## src/rtl/alu_issue_ctrl.sv

```systemverilog
// Issue controller: accepts one RV32 ALU instruction, decodes it, drives the ALU, returns the result.
// Latency: the result is offered two edges after the accept edge. Only one instruction is in flight, and the controller holds it in RESP until res_ready.
module alu_issue_ctrl #(
  parameter int WIDTH    = 32,
  parameter int OP_WIDTH = 3
) (
  input  logic                clk,
  input  logic                rst_n,
  input  logic                instr_valid,
  output logic                instr_ready,
  input  logic [31:0]         instr,
  input  logic [WIDTH-1:0]    rs1_data,
  input  logic [WIDTH-1:0]    rs2_data,
  output logic [OP_WIDTH-1:0] alu_op,
  output logic [WIDTH-1:0]    alu_a,
  output logic [WIDTH-1:0]    alu_b,
  input  logic [WIDTH-1:0]    alu_out,
  output logic                res_valid,
  input  logic                res_ready,
  output logic [WIDTH-1:0]    res_data,
  output logic [4:0]          res_rd,
  output logic                res_illegal,
  output logic                busy
);

  typedef enum logic [1:0] {IDLE, DECODE, EXEC, RESP} state_t;

  localparam logic [6:0] OPC_R = 7'b0110011;
  localparam logic [6:0] OPC_I = 7'b0010011;

  state_t             state;
  logic [11:0]        hi_q;     // instr[31:20]: funct7 for R-type, immediate for I-type
  logic [2:0]         funct3_q;
  logic [4:0]         rd_q;
  logic [6:0]         opcode_q;
  logic [WIDTH-1:0]   rs1_q;
  logic [WIDTH-1:0]   rs2_q;

  logic               dec_legal;
  logic [OP_WIDTH-1:0] dec_op;
  logic [WIDTH-1:0]   dec_b;
  logic [6:0]         funct7;

  // Source register index fields are resolved upstream; only the data is used here.
  logic unused_rs_idx;
  assign unused_rs_idx = ^instr[19:15];

  assign funct7 = hi_q[11:5];

  always_comb begin
    dec_legal = 1'b0;
    dec_op    = '0;
    dec_b     = '0;
    if (opcode_q == OPC_R) begin
      dec_b = rs2_q;
      if (funct7 == 7'b0000000) begin
        dec_legal = 1'b1;
        case (funct3_q)
          3'b000:  dec_op = OP_WIDTH'(1);
          3'b111:  dec_op = OP_WIDTH'(3);
          3'b110:  dec_op = OP_WIDTH'(4);
          3'b100:  dec_op = OP_WIDTH'(5);
          default: dec_legal = 1'b0;
        endcase
      end else if (funct7 == 7'b0100000 && funct3_q == 3'b000) begin
        dec_legal = 1'b1;
        dec_op    = OP_WIDTH'(2);
      end
    end else if (opcode_q == OPC_I) begin
      dec_b     = {{(WIDTH-12){hi_q[11]}}, hi_q};
      dec_legal = 1'b1;
      case (funct3_q)
        3'b000:  dec_op = OP_WIDTH'(1);
        3'b111:  dec_op = OP_WIDTH'(3);
        3'b110:  dec_op = OP_WIDTH'(4);
        3'b100:  dec_op = OP_WIDTH'(5);
        default: dec_legal = 1'b0;
      endcase
    end
  end

  always_ff @(posedge clk or negedge rst_n) begin
    if (!rst_n) begin
      state       <= IDLE;
      hi_q        <= '0;
      funct3_q    <= '0;
      rd_q        <= '0;
      opcode_q    <= '0;
      rs1_q       <= '0;
      rs2_q       <= '0;
      instr_ready <= 1'b0;
      alu_op      <= '0;
      alu_a       <= '0;
      alu_b       <= '0;
      res_valid   <= 1'b0;
      res_data    <= '0;
      res_rd      <= '0;
      res_illegal <= 1'b0;
      busy        <= 1'b0;
    end else begin
      case (state)
        IDLE: begin
          instr_ready <= 1'b1;
          if (instr_valid && instr_ready) begin
            hi_q        <= instr[31:20];
            funct3_q    <= instr[14:12];
            rd_q        <= instr[11:7];
            opcode_q    <= instr[6:0];
            rs1_q       <= rs1_data;
            rs2_q       <= rs2_data;
            instr_ready <= 1'b0;
            busy        <= 1'b1;
            state       <= DECODE;
          end
        end
        DECODE: begin
          alu_op      <= dec_legal ? dec_op : '0;
          alu_a       <= dec_legal ? rs1_q : '0;
          alu_b       <= dec_legal ? dec_b : '0;
          res_rd      <= rd_q;
          res_illegal <= ~dec_legal;
          state       <= EXEC;
        end
        EXEC: begin
          // Writes to x0 and illegal instructions return zero regardless of the ALU.
          res_data  <= (res_illegal || res_rd == 5'd0) ? '0 : alu_out;
          res_valid <= 1'b1;
          state     <= RESP;
        end
        RESP: begin
          if (res_ready) begin
            res_valid   <= 1'b0;
            alu_op      <= '0;
            instr_ready <= 1'b1;
            busy        <= 1'b0;
            state       <= IDLE;
          end
        end
        default: state <= IDLE;
      endcase
    end
  end

endmodule
```

## config.mk

```make
export PLATFORM = asap7
export DESIGN_NAME = alu_issue_ctrl
export DESIGN_NICKNAME = d
export VERILOG_FILES = /design/src/rtl/alu_issue_ctrl.sv
export SDC_FILE = /design/constraint.sdc
export NUM_CORES = 1
export LEC_CHECK = 0
export ABC_AREA = 0
export BUFFER_PORTS_ARGS = -buffer_cell BUFx4_ASAP7_75t_R
export CORE_MARGIN = 1.2
export CORE_UTILIZATION = 45
export CORNER = BC
export CTS_CLUSTER_DIAMETER = 40
export CTS_CLUSTER_SIZE = 30
export DETAILED_ROUTE_END_ITERATION = 12
export GPL_ROUTABILITY_DRIVEN = 0
export HOLD_SLACK_MARGIN = 15.0
export PLACE_DENSITY = 0.75
export SLEW_MARGIN = 5
export SYNTH_ARGS = -nofsm -noshare
export SYNTH_HDL_FRONTEND = slang
export SYNTH_SLANG_ARGS = --single-unit
```

## constraint.sdc

```tcl
# times in ps, capacitances in fF
create_clock -name clk -period 422 [get_ports clk]
set_input_delay 63.3 -clock clk [delete_from_list [all_inputs] [get_ports clk]]
set_output_delay 63.3 -clock clk [all_outputs]
set_load 1 [all_outputs]
```

==> summary.txt, run 1 <==
STA
  • Layout Skew: ~6.0 ps
  • Final hold viol count: 0
  • Final Max Slew Viols: 0
  • Rel. slew slack: 21.90%
  • Setup Viol. Count Final: 0
  • Fin Setup TNS: 0 ps
  • Slew @ Worst Pin: 249.9 ps
  • Fmax: between 3000 and 4000 MHz
  • Final Cycle Share: 68.82%
  • Crit path time final: between 200 and 300 ps
  • RSZ-0062 raised after global routing: false

Floorplanning
  • IO Pins: 240
  • Core outline area: approximately 280 sq um
  • Floorplan row count: 62
  • Die H: about 19 um
  • Initial core utilization: 45.83%
  • Die Area: between 300 and 400 sq um
  • Width of the die: between 15 and 20 um

Detailed routing
  • Via density: approximately 6.6
  • Final WL: 2879 um
  • DRC: 0
  • ANT nets after route: 0
  • Via Count: 9,467
  • Routed wire per std cell: 2.015 um
  • 1st-pass router iterations: 4
  • DRT iter0 DRCs: 269

Status
  • Outcome: completed

Global routing
  • Pin count of the biggest net entering global routing: 100
  • Global-route wire length before repair: 4513 um
  • GRT Util Overall: 9.018%
  • GRT Residual Overflow: 0
  • Vias in the first global route: 8,463

Clocking
  • Htree depth: 1
  • Clk sink count: 201
  • TritonCTS Buffers: 10
  • Worst-skew pair later-pin latency: 67 ps
  • Clock root cell: BUFx4
  • Postcts setup bufs: 0
  • TritonCTS clock tree: done
  • Max Root-Sink Buffers: 3
  • Worst-path clk slew: roughly 25 ps

Yosys
  • Async SR Flop Fraction: 100.0%
  • Top cell type by total area after synthesis: DFFASRHQNx1
  • Avg Inst Size Synth: 0.1520 sq um
  • Mapped cell area: 130.1 sq um
  • Number of distinct library cells after synthesis: 26
  • Top post-synthesis cells by area: DFFASRHQNx1, AO21x1, INVx1, NOR2x1, AND2x2
  • #FFs+latches synth: 201
  • Total number of yosys warnings: 1
  • Top cell type's share of synthesized area: between 50% and 60%
  • Sequential share of the synthesized area: 58.57%
  • Mapped Cells: 856
  • Most used DFF post-synth: DFFASRHQNx1

Setup path
  • Crit path DAT: between 300 and 400 ps
  • Crit Path Category: reg -> reg
  • Worst Setup End Kind: flop
  • Crit path required time: roughly 470 ps
  • Worst r2r path cells: 5
  • R2R setup slack: 132 ps
  • Crit start category: flop
  • Crit Path Max Fanout: 38

Power
  • P per Cell Area: 12,300 nW/um^2
  • Pleak: 82.00 nW
  • Gate power share: between 30% and 40%
  • Internal power: 1.272 mW
  • Maximum vdd drop: 5588 uV
  • Clk network pwr share: between 10% and 20%
  • Switching Share: 38.53%
  • Switching power total: 0.7972 mW
  • Share of power burned in registers: 44.8%

Cells and area
  • Nets: between 1k and 1.5k
  • N_diodes: 0
  • Fin cells: 1,429
  • Non-Filler Cell Area, Final: 168.3 sq um
  • Share of layout cells above drive strength 1: 33.79%
  • Area Growth Syn to Fin: 29.37%

Place
  • IO Port Bufs: between 200 and 250
  • Placed cell area: ~160 sq um
  • Placed Instances: 1,362
  • DP Wirelength: 2022 um

Worst hold path
  • Worst hold path type: in -> reg
  • Hold Path Depth: 3

Flow run
  • Max_cap viols: 0
## Yosys cell counts (4+ instances only)
cell type	n
AO32x1	38
DFFASRHQNx1	201
OA21x2	5
AND2x2	58
INVx1	158
OA211x2	33
BUFx2	47
NAND2x1	23
BUFx6f	4
AO21x1	129
BUFx3	9
AND3x1	38
AO32x2	28
NOR2x1	66
## logic make-up (layout without fill, tap and decap cells)
| logic type | Yosys count | in the layout | synth area share [%] |
|---|---|---|---|
| other | 1 | 201 | 0.03362 |
| buffers and inverters | 222 | 471 | 9.381 |
| AOI/OAI and AO/OA | 239 | 239 | 18.91 |
| and+or+nand+nor | 193 | 193 | 13.10 |
| DFF | 201 | 201 | 58.57 |
## cell type report
cell class	count	area, sq um
Fill cell	1446	115.6
Sequential cell	201	76.20
Multi-Input combinational cell	432	41.66
Timing Repair Buffer	299	28.94
Tie cell	201	8.792
Inverter	160	7.028
Tap cell	124	3.616
Clock buffer	11	1.706
Clock inverter	1	0.3499
## power groups by stage
stage               clock network [mW]  logic, mW  registers (mW)
CTS                              0.327      0.819           0.927
finish                           0.320      0.823           0.926
global placement                     0      0.799           0.944
detailed placement                   0      0.807           0.946
floorplan                            0      0.727           0.928
global route                     0.342      0.868           0.937
## timing repair
action	CTS	global route
hold endpoints to repair	42	13
hold buffers	42	13
resized for setup	0	0
## routing by layer
layer	up-vias	wire length, um	GRT usage [%]
M2	5146	1064	21.63
M5	0	127	2.620
M1	3501	-	-
M6	0	0	0
M4	147	305	2.372
M7	-	0	0
M3	673	1381	17.71
## worst paths after layout
kind | startpoint | end
min reg2reg | res_illegal$_DFFE_PN0P_ | res_illegal$_DFFE_PN0P_
min | alu_out[17] | res_data[17]$_DFFE_PN0P_
max in group asynchronous | rst_n | rs2_q[13]$_DFFE_PN0P_
max | state[0]$_DFFE_PN0P_ | alu_a[11]$_DFFE_PN0P_
max reg2reg | state[0]$_DFFE_PN0P_ | alu_a[11]$_DFFE_PN0P_
min in group asynchronous | rst_n | rs1_q[12]$_DFFE_PN0P_
## flip-flops by register name, indices dropped and copies added (netlist names)
signal / flops
rs1_q: 32
res_rd: 5
res_illegal: 1
busy: 1
rs2_q: 32
res_valid: 1
alu_a: 32
funct3_q: 3
opcode_q: 7
state: 2
alu_b: 32
instr_ready: 1
hi_q: 12
res_data: 32
alu_op: 3
rd_q: 5
## worst max-delay path, stage by stage (launching register included)
cell and delay (ps):
DFFASRHQNx1 61, INVx2 22, AND2x2 42, AND3x1 63
BUFx3 46, AO32x1 26
## stage by stage
stage | hold WS, ps | total power, mW | util [%] | setup WS, ps
floorplan | 37.07 | 1.656 | - | 232.8
global placement | 38.31 | 1.743 | 57.15 | 140.6
detailed placement | 38.75 | 1.753 | 57.15 | 138.0
CTS | 16.66 | 2.073 | 58.95 | 133.9
global route | 15.04 | 2.147 | 59.29 | 116.7
finish | 19.78 | 2.069 | 59.29 | 131.6
## cells in the final DEF, fill, tap and decap left out
cell / Yosys / routed
BUFx4: 0 / 237
DFFASRHQNx1: 201 / 201
TIEHIx1: 1 / 201
INVx1: 158 / 158
AO21x1: 129 / 129
NOR2x1: 66 / 66
AND2x2: 58 / 58
BUFx2: 47 / 55
AND3x1: 38 / 38
AO32x1: 38 / 38
OA211x2: 33 / 33
AO32x2: 28 / 28
NAND2x1: 23 / 23
BUFx8: 0 / 8
BUFx3: 9 / 7
OA21x2: 5 / 5
AND4x2: 2 / 3
BUFx6f: 4 / 3
INVx2: 2 / 2
AND4x1: 3 / 2
AND5x1: 2 / 2
OAI21x1: 2 / 2
AOI21x1: 2 / 2
OR3x1: 1 / 1
AO31x2: 1 / 1
AOI22x1: 1 / 1
CKINVDCx6p67: 0 / 1
No activity file was read; power rests on OpenSTA's default activity.
==> run 2, diff against run 1 <==
--- a/config.mk
+++ b/config.mk
@@ -5,7 +5,7 @@
 export SDC_FILE = /design/constraint.sdc
 export NUM_CORES = 1
 export LEC_CHECK = 0
-export ABC_AREA = 0
+export ABC_AREA = 1
 export BUFFER_PORTS_ARGS = -buffer_cell BUFx4_ASAP7_75t_R
 export CORE_MARGIN = 1.2
 export CORE_UTILIZATION = 45
@@ -15,7 +15,7 @@
 export DETAILED_ROUTE_END_ITERATION = 12
 export GPL_ROUTABILITY_DRIVEN = 0
 export HOLD_SLACK_MARGIN = 15.0
-export PLACE_DENSITY = 0.75
+export PLACE_DENSITY = 0.77
 export SLEW_MARGIN = 5
 export SYNTH_ARGS = -nofsm -noshare
 export SYNTH_HDL_FRONTEND = slang
==> constraint.sdc (replaced) <==
# times in ps, capacitances in fF
create_clock -name clk -period 240 [get_ports clk]
set_input_delay 36 -clock clk [delete_from_list [all_inputs] [get_ports clk]]
set_output_delay 36 -clock clk [all_outputs]
set_load 1 [all_outputs]
==> summary.txt, run 2 <==
Floorplanning
  • Initial core utilization: 45.90% (was 45.83%)
  • Width of the die: 19.69 um (was 19.40 um)
  • Die Area: 387.6 sq um (was 376.4 sq um)
  • Floorplan row count: 63 (was 62)
  • IO Pins: 240 (unchanged)
  • Core outline area: 293.0 sq um (was 283.8 sq um)
  • Die H: 19.69 um (was 19.40 um)

Detailed routing
  • 1st-pass router iterations: 4 (unchanged)
  • ANT nets after route: 0 (unchanged)
  • M3 Routed Length: 1732 um (was 1381 um)
  • DRC: 0 (unchanged)
  • Via Count: 10.85k (was 9,467)
  • Routed wire per std cell: 1.881 um (was 2.015 um)
  • Via density: 6.146 (was 6.625)
  • DRT iter0 DRCs: 322 (was 269)
  • Final WL: 3322 um (was 2879 um)
  • M4 WL: 293 um (was 305 um)
  • M2 WL: 1109 um (was 1064 um)

Power
  • Internal power: 2.691 mW (was 1.272 mW)
  • P per Cell Area: 21,650 nW/um^2 (was 12,300 nW/um^2)
  • Clk network pwr share: 13.3% (was 15.5%)
  • Maximum vdd drop: 8742 uV (was 5588 uV)
  • Switching Share: 36.97% (was 38.53%)
  • Gate power share: 45.0% (was 39.8%)
  • Pleak: 98.59 nW (was 82.00 nW)
  • Share of power burned in registers: 41.7% (was 44.8%)
  • Switching power total: 1.579 mW (was 0.7972 mW)

STA
  • Final hold viol count: 0 (unchanged)
  • Layout Skew: 4.943 ps (was 6.017 ps)
  • Rel. slew slack: 58.41% (was 21.90%)
  • RSZ-0062 raised after global routing: false (unchanged)
  • Fin Setup TNS: 0 ps (unchanged)
  • Slew @ Worst Pin: 133.1 ps (was 249.9 ps)
  • Final hold slack: 17.68 ps (was 19.78 ps)
  • Final Max Slew Viols: 0 (unchanged)
  • Fmax: 4403 MHz (was 3443 MHz)
  • Final Cycle Share: 94.64% (was 68.82%)
  • Setup Viol. Count Final: 0 (unchanged)
  • Crit path time final: 227.1 ps (was 290.4 ps)

Yosys
  • Async SR Flop Fraction: 100.0% (unchanged)
  • Total number of yosys warnings: 1 (unchanged)
  • Top post-synthesis cells by area: DFFASRHQNx1, AO21x1, NOR2x1, OAI21x1, INVx1 (was DFFASRHQNx1, AO21x1, INVx1, NOR2x1, AND2x2)
  • Top cell type's share of synthesized area: 56.66% (was 58.57%)
  • Top post-synthesis cells by count: DFFASRHQNx1, AO21x1, INVx1 (was DFFASRHQNx1, INVx1, AO21x1)
  • #FFs+latches synth: 201 (unchanged)
  • Mapped Cells: 855 (was 856)
  • Mapped cell area: 134.5 sq um (was 130.1 sq um)
  • Sequential share of the synthesized area: 56.66% (was 58.57%)
  • Top-count cell post-synth: DFFASRHQNx1 (unchanged)
  • Most used DFF post-synth: DFFASRHQNx1 (unchanged)
  • Top cell type by total area after synthesis: DFFASRHQNx1 (unchanged)
  • Number of distinct library cells after synthesis: 26 (unchanged)
  • Avg Inst Size Synth: 0.1573 sq um (was 0.1520 sq um)

Global routing
  • Pin count of the biggest net entering global routing: 66 (was 100)
  • M2 GRT Util: 21.50% (was 21.63%)
  • Vias in the first global route: 10.24k (was 8,463)
  • GRT Residual Overflow: 0 (unchanged)
  • Global-route wire length before repair: 5108 um (was 4513 um)
  • GR Util M3: 21.81% (was 17.71%)
  • GRT Util Overall: 9.992% (was 9.018%)
  • GRT busiest layer: M3 (was M2)
  • GR M4 Demand/Resource: 2.332% (was 2.372%)

Cells and area
  • Share of layout cells above drive strength 1: 42.26% (was 33.79%)
  • Footprint of the multi-input gates: 46.89 sq um (was 41.66 sq um)
  • Nets: 1,772 (was 1,437)
  • Area Growth Syn to Fin: 46.64% (was 29.37%)
  • N_diodes: 0 (unchanged)
  • Most common cell after layout, fill and taps aside: BUFx2 (was BUFx4)
  • Most frequent cells in the layout: BUFx2, BUFx4, DFFASRHQNx1, TIEHIx1, AO21x1 (was BUFx4, DFFASRHQNx1, TIEHIx1)
  • Fill count: 1,344 (was 1,446)
  • Sequential standard cell area: 76.20 sq um (unchanged)

Clocking
  • TritonCTS clock tree: done (unchanged)
  • Clk sink count: 201 (unchanged)
  • TritonCTS Buffers: 10 (unchanged)
  • Postcts setup bufs: 0 (unchanged)
  • Worst-skew pair later-pin latency: 66 ps (was 67 ps)
  • Clock root cell: BUFx4 (unchanged)
  • Max Root-Sink Buffers: 3 (unchanged)
  • Htree depth: 1 (unchanged)
  • Worst-path clk slew: 23 ps (was 25 ps)
  • Resized Gates After CTS: 0 (unchanged)

Setup path
  • Worst r2r path cells: 6 (was 5)
  • R2R setup slack: 13 ps (was 132 ps)
  • Worst Setup End Kind: flop (unchanged)
  • Crit Path Category: reg -> reg (unchanged)
  • Reg2Reg Capture Point: rs1_q[13]$_DFFE_PN0P_ (was alu_a[11]$_DFFE_PN0P_)
  • Worst R2R Start: state[1]$_DFFE_PN0P_ (was state[0]$_DFFE_PN0P_)
  • Setup crit start: state[1]$_DFFE_PN0P_ (was state[0]$_DFFE_PN0P_)
  • Crit path required time: 295 ps (was 475 ps)
  • Crit path DAT: 282 ps (was 343 ps)
  • Crit start category: flop (unchanged)
  • CP Capture Point: rs1_q[13]$_DFFE_PN0P_ (was alu_a[11]$_DFFE_PN0P_)
  • Crit Path Max Fanout: 29 (was 38)

Place
  • DP Wirelength: 2092 um (was 2022 um)
  • IO Port Bufs: 234 (unchanged)

Status
  • Outcome: completed (unchanged)

Flow run
  • Max_cap viols: 0 (unchanged)

Worst hold path
  • Worst hold path type: in -> async (was in -> reg)
==> run 2: changes by cell type after synthesis, moves of 32 or more <==
cell	change
AND3x1	-32
INVx1	-37
AO21x1	+35
NOR2x1	+35
OAI21x1	+68
OA211x2	-33
AND2x2	-51
AO32x1	-38
OAI22x1	+32
==> run 2: cells by family (layout without fill, tap and decap cells) <==
logic type,after synthesis,in the layout,share of synthesized area (%)
buf+inv,182,767,8.489
other cells,1,201,0.03252
simple gates,168,168,11.37
compound gates,303,303,23.45
flops,201,201,56.66
==> run 2: how the worst min path moves through the flow <==
stage | startpoint | to | slack [ps] | cells past startpoint
3_5_place_dp | res_data[9]$_DFFE_PN0P_ | res_data[9]$_DFFE_PN0P_ | 39 | 1
3_3_place_gp | busy$_DFFE_PN0P_ | busy$_DFFE_PN0P_ | 38 | 1
2_1_floorplan | rst_n | alu_a[0]$_DFFE_PN0P_ | 19 | 0
4_1_cts | alu_out[4] | res_data[4]$_DFFE_PN0P_ | -15 | 3
6_report | rst_n | busy$_DFFE_PN0P_ | 18 | 4
5_1_grt | instr[31] | hi_q[11]$_DFFE_PN0P_ | 16 | 5
==> run 2: final cells by class <==
cell class / count / share of cell area (%)
Multi-Input combinational cell: 471 / 23.78
Tie cell: 201 / 4.458
Sequential cell: 201 / 38.64
Tap cell: 126 / 1.863
Clock inverter: 1 / 0.1774
Timing Repair Buffer: 631 / 27.44
Clock buffer: 11 / 0.8650
Inverter: 124 / 2.780
==> run 2: timing repair <==
action	CTS	global route
hold buffers	282	90
setup endpoints to repair	0	0
endpoints found under the hold margin	155	38
==> run 2: power by group through the flow <==
stage / combinational (mW) / clock, mW / sequential, mW
floorplan: 1.16 / 0 / 1.78
global placement: 1.39 / 0 / 1.80
detailed placement: 1.41 / 0 / 1.81
CTS: 1.80 / 0.574 / 1.78
global route: 2.01 / 0.601 / 1.80
finish: 1.92 / 0.566 / 1.78
==> run 2: worst max-delay path: stages (launching register included) <==
cell         delay (ps)
DFFASRHQNx1          59
AND2x2               31
AND2x4               32
BUFx3                39
NOR2x1               13
AO21x1               14
BUFx2                14
==> run 2: stage by stage <==
stage	power (mW)	util [%]	setup WS [ps]	cells	cell area [sq um]
final	4.269	67.30	12.87	1766	197.2
after global routing	4.414	67.30	7.814	1766	197.2
after CTS	4.152	65.06	20.86	1676	190.6
after detailed placement	3.216	57.35	36.94	1382	168.0
after global placement	3.193	57.35	37.09	1382	168.0
after floorplan	2.939	-	55.20	1055	143.2
==> run 2: routing by layer <==
layer	up-vias	part of all wire, %
M1	4110	-
M2	5861	33
M3	699	52
M4	174	8.8
M5	6	5.4
M6	4	0.030
M7	-	0.15
==> run 3, diff against run 2 <==
--- a/config.mk
+++ b/config.mk
@@ -16,6 +16,7 @@
 export GPL_ROUTABILITY_DRIVEN = 0
 export HOLD_SLACK_MARGIN = 15.0
 export PLACE_DENSITY = 0.77
+export SETUP_SLACK_MARGIN = 20.0
 export SLEW_MARGIN = 5
 export SYNTH_ARGS = -nofsm -noshare
 export SYNTH_HDL_FRONTEND = slang
==> summary.txt, run 3 (synthesis results as in run 2) <==
Place
  • Place WS: 36.94 ps (unchanged)
  • Placed cell area: 168.0 sq um (unchanged)
  • DP Wirelength: 2092 um (unchanged)
  • IO Port Bufs: 234 (unchanged)
  • Placed Instances: 1,382 (unchanged)

Detailed routing
  • DRT iter0 DRCs: 247 (was 322)
  • Final WL: 3321 um (was 3322 um)
  • Routed wire per std cell: 1.877 um (was 1.881 um)
  • Via density: 6.135 (was 6.146)
  • ANT nets after route: 0 (unchanged)
  • 1st-pass router iterations: 4 (unchanged)
  • Via Count: 10.85k (about the same)
  • DRC: 0 (unchanged)

Global routing
  • GRT Residual Overflow: 0 (unchanged)
  • Vias in the first global route: 10.21k (was 10.24k)
  • GR Util M3: 21.69% (was 21.81%)
  • GR M4 Demand/Resource: 2.332% (unchanged)
  • GRT busiest layer: M3 (unchanged)
  • Pin count of the biggest net entering global routing: 66 (unchanged)
  • GRT Util Overall: 9.930% (was 9.992%)
  • Global-route wire length before repair: 5085 um (was 5108 um)
  • M2 GRT Util: 21.47% (was 21.50%)

Cells and area
  • Share of layout cells above drive strength 1: 42.36% (was 42.26%)
  • Final core utilization: 67.40% (was 67.30%)
  • Non-Filler Cell Area, Final: 197.5 sq um (was 197.2 sq um)
  • Most frequent cells in the layout: BUFx2, BUFx4, DFFASRHQNx1, TIEHIx1, AO21x1 (unchanged)
  • Area Growth Syn to Fin: 46.86% (was 46.64%)
  • Most common cell after layout, fill and taps aside: BUFx2 (unchanged)
  • Fin cells: 1,769 (was 1,766)
  • N_diodes: 0 (unchanged)
  • Nets: 1,775 (was 1,772)

STA
  • Final hold viol count: 0 (unchanged)
  • Fin Setup TNS: 0 ps (unchanged)
  • Worst setup margin: 24.41 ps (was 12.87 ps)
  • Setup Viol. Count Final: 0 (unchanged)
  • Slew @ Worst Pin: 131.9 ps (was 133.1 ps)
  • Final Max Slew Viols: 0 (unchanged)
  • RSZ-0062 raised after global routing: false (unchanged)
  • Layout Skew: 5.483 ps (was 4.943 ps)
  • Rel. slew slack: 58.78% (was 58.41%)
  • Final Cycle Share: 89.83% (was 94.64%)
  • Crit path time final: 215.6 ps (was 227.1 ps)
  • Final hold slack: 17.59 ps (was 17.68 ps)
  • Fmax: 4638 MHz (was 4403 MHz)

Power
  • Pleak: 98.86 nW (was 98.59 nW)
  • Maximum vdd drop: 8976 uV (was 8742 uV)
  • P per Cell Area: 21,460 nW/um^2 (was 21,650 nW/um^2)
  • Post-layout total power: 4.238 mW (was 4.269 mW)

Clocking
  • TritonCTS Buffers: 10 (unchanged)
  • TritonCTS clock tree: done (unchanged)
  • Clk sink count: 201 (unchanged)
  • Htree depth: 1 (unchanged)
  • Clock root cell: BUFx4 (unchanged)
  • Worst-path clk slew: 23 ps (about the same)
  • Worst-skew pair later-pin latency: 66 ps (about the same)
  • Max Root-Sink Buffers: 3 (unchanged)

Floorplanning
  • Die H: 19.69 um (unchanged)
  • Core outline area: 293.0 sq um (unchanged)
  • IO Pins: 240 (unchanged)
  • Die Area: 387.6 sq um (unchanged)
  • Width of the die: 19.69 um (unchanged)
  • Initial core utilization: 45.90% (unchanged)
  • Floorplan row count: 63 (unchanged)

Setup path
  • Crit path required time: 293 ps (was 295 ps)
  • Crit Path Category: reg -> reg (unchanged)
  • Crit Path Max Fanout: 29 (unchanged)
  • Crit start category: flop (unchanged)
  • Crit path DAT: 269 ps (was 282 ps)
  • Worst Setup End Kind: flop (unchanged)

Worst hold path
  • Worst hold path type: in -> async (unchanged)

Flow run
  • Max_cap viols: 0 (unchanged)

Status
  • Outcome: completed (unchanged)
==> run 3: area by class of cell <==
class,instances,area (sq um)
clock buffers,11,1.706
clock inverters,1,0.3499
fillers,1336,95.51
inverters,124,5.482
multi-input cells,471,46.92
flip-flops and latches,201,76.20
well taps,126,3.674
tie cells,201,8.792
repair buffers,634,54.38
==> run 3: report_power, final <==
part | internal, mW | total, mW | leakage, nW | switching [mW]
Sequential | 1.48 | 1.78 | 21.8 | 0.295
Clock | 0.189 | 0.565 | 1.56 | 0.376
Combinational | 1.00 | 1.90 | 75.5 | 0.897
Total | 2.67 | 4.24 | 98.9 | 1.57
==> run 3: metal layers <==
metal | routed length [um] | up-vias
M4 | 297 | 171
M3 | 1743 | 691
M7 | 5 | -
M6 | 1 | 4
M5 | 175 | 6
M1 | - | 4116
M2 | 1099 | 5864
==> run 3: final timing paths <==
check,slack (ps),cells past startpoint,end,startpoint
worst max register to register,24,8,opcode_q[1]$_DFFE_PN0P_,instr_ready$_DFFE_PN0P_
worst min register to register,38,1,alu_a[19]$_DFFE_PN0P_,rs1_q[19]$_DFFE_PN0P_
min in group clk,19,5,res_valid$_DFFE_PN0P_,res_ready
max in group asynchronous,189,4,alu_a[23]$_DFFE_PN0P_,rst_n
worst min-delay path,18,4,funct3_q[2]$_DFFE_PN0P_,rst_n
worst max-delay path,24,8,opcode_q[1]$_DFFE_PN0P_,instr_ready$_DFFE_PN0P_
==> run 3: worst max-delay path, stage by stage (launching register included) <==
cell         delay (ps)
DFFASRHQNx1          42
INVx1                11
NAND2x1              12
INVx1                16
AND2x6               33
BUFx6f               29
NOR2x1               13
AO21x1               14
BUFx2                13
==> run 3: timing repair <==
action | 4_1_cts | 5_1_grt
setup buffers | 0 | 3
hold endpoints to repair | 155 | 46
setup endpoints to repair | 0 | 55
resized for setup | 0 | 1
hold buffers | 282 | 90
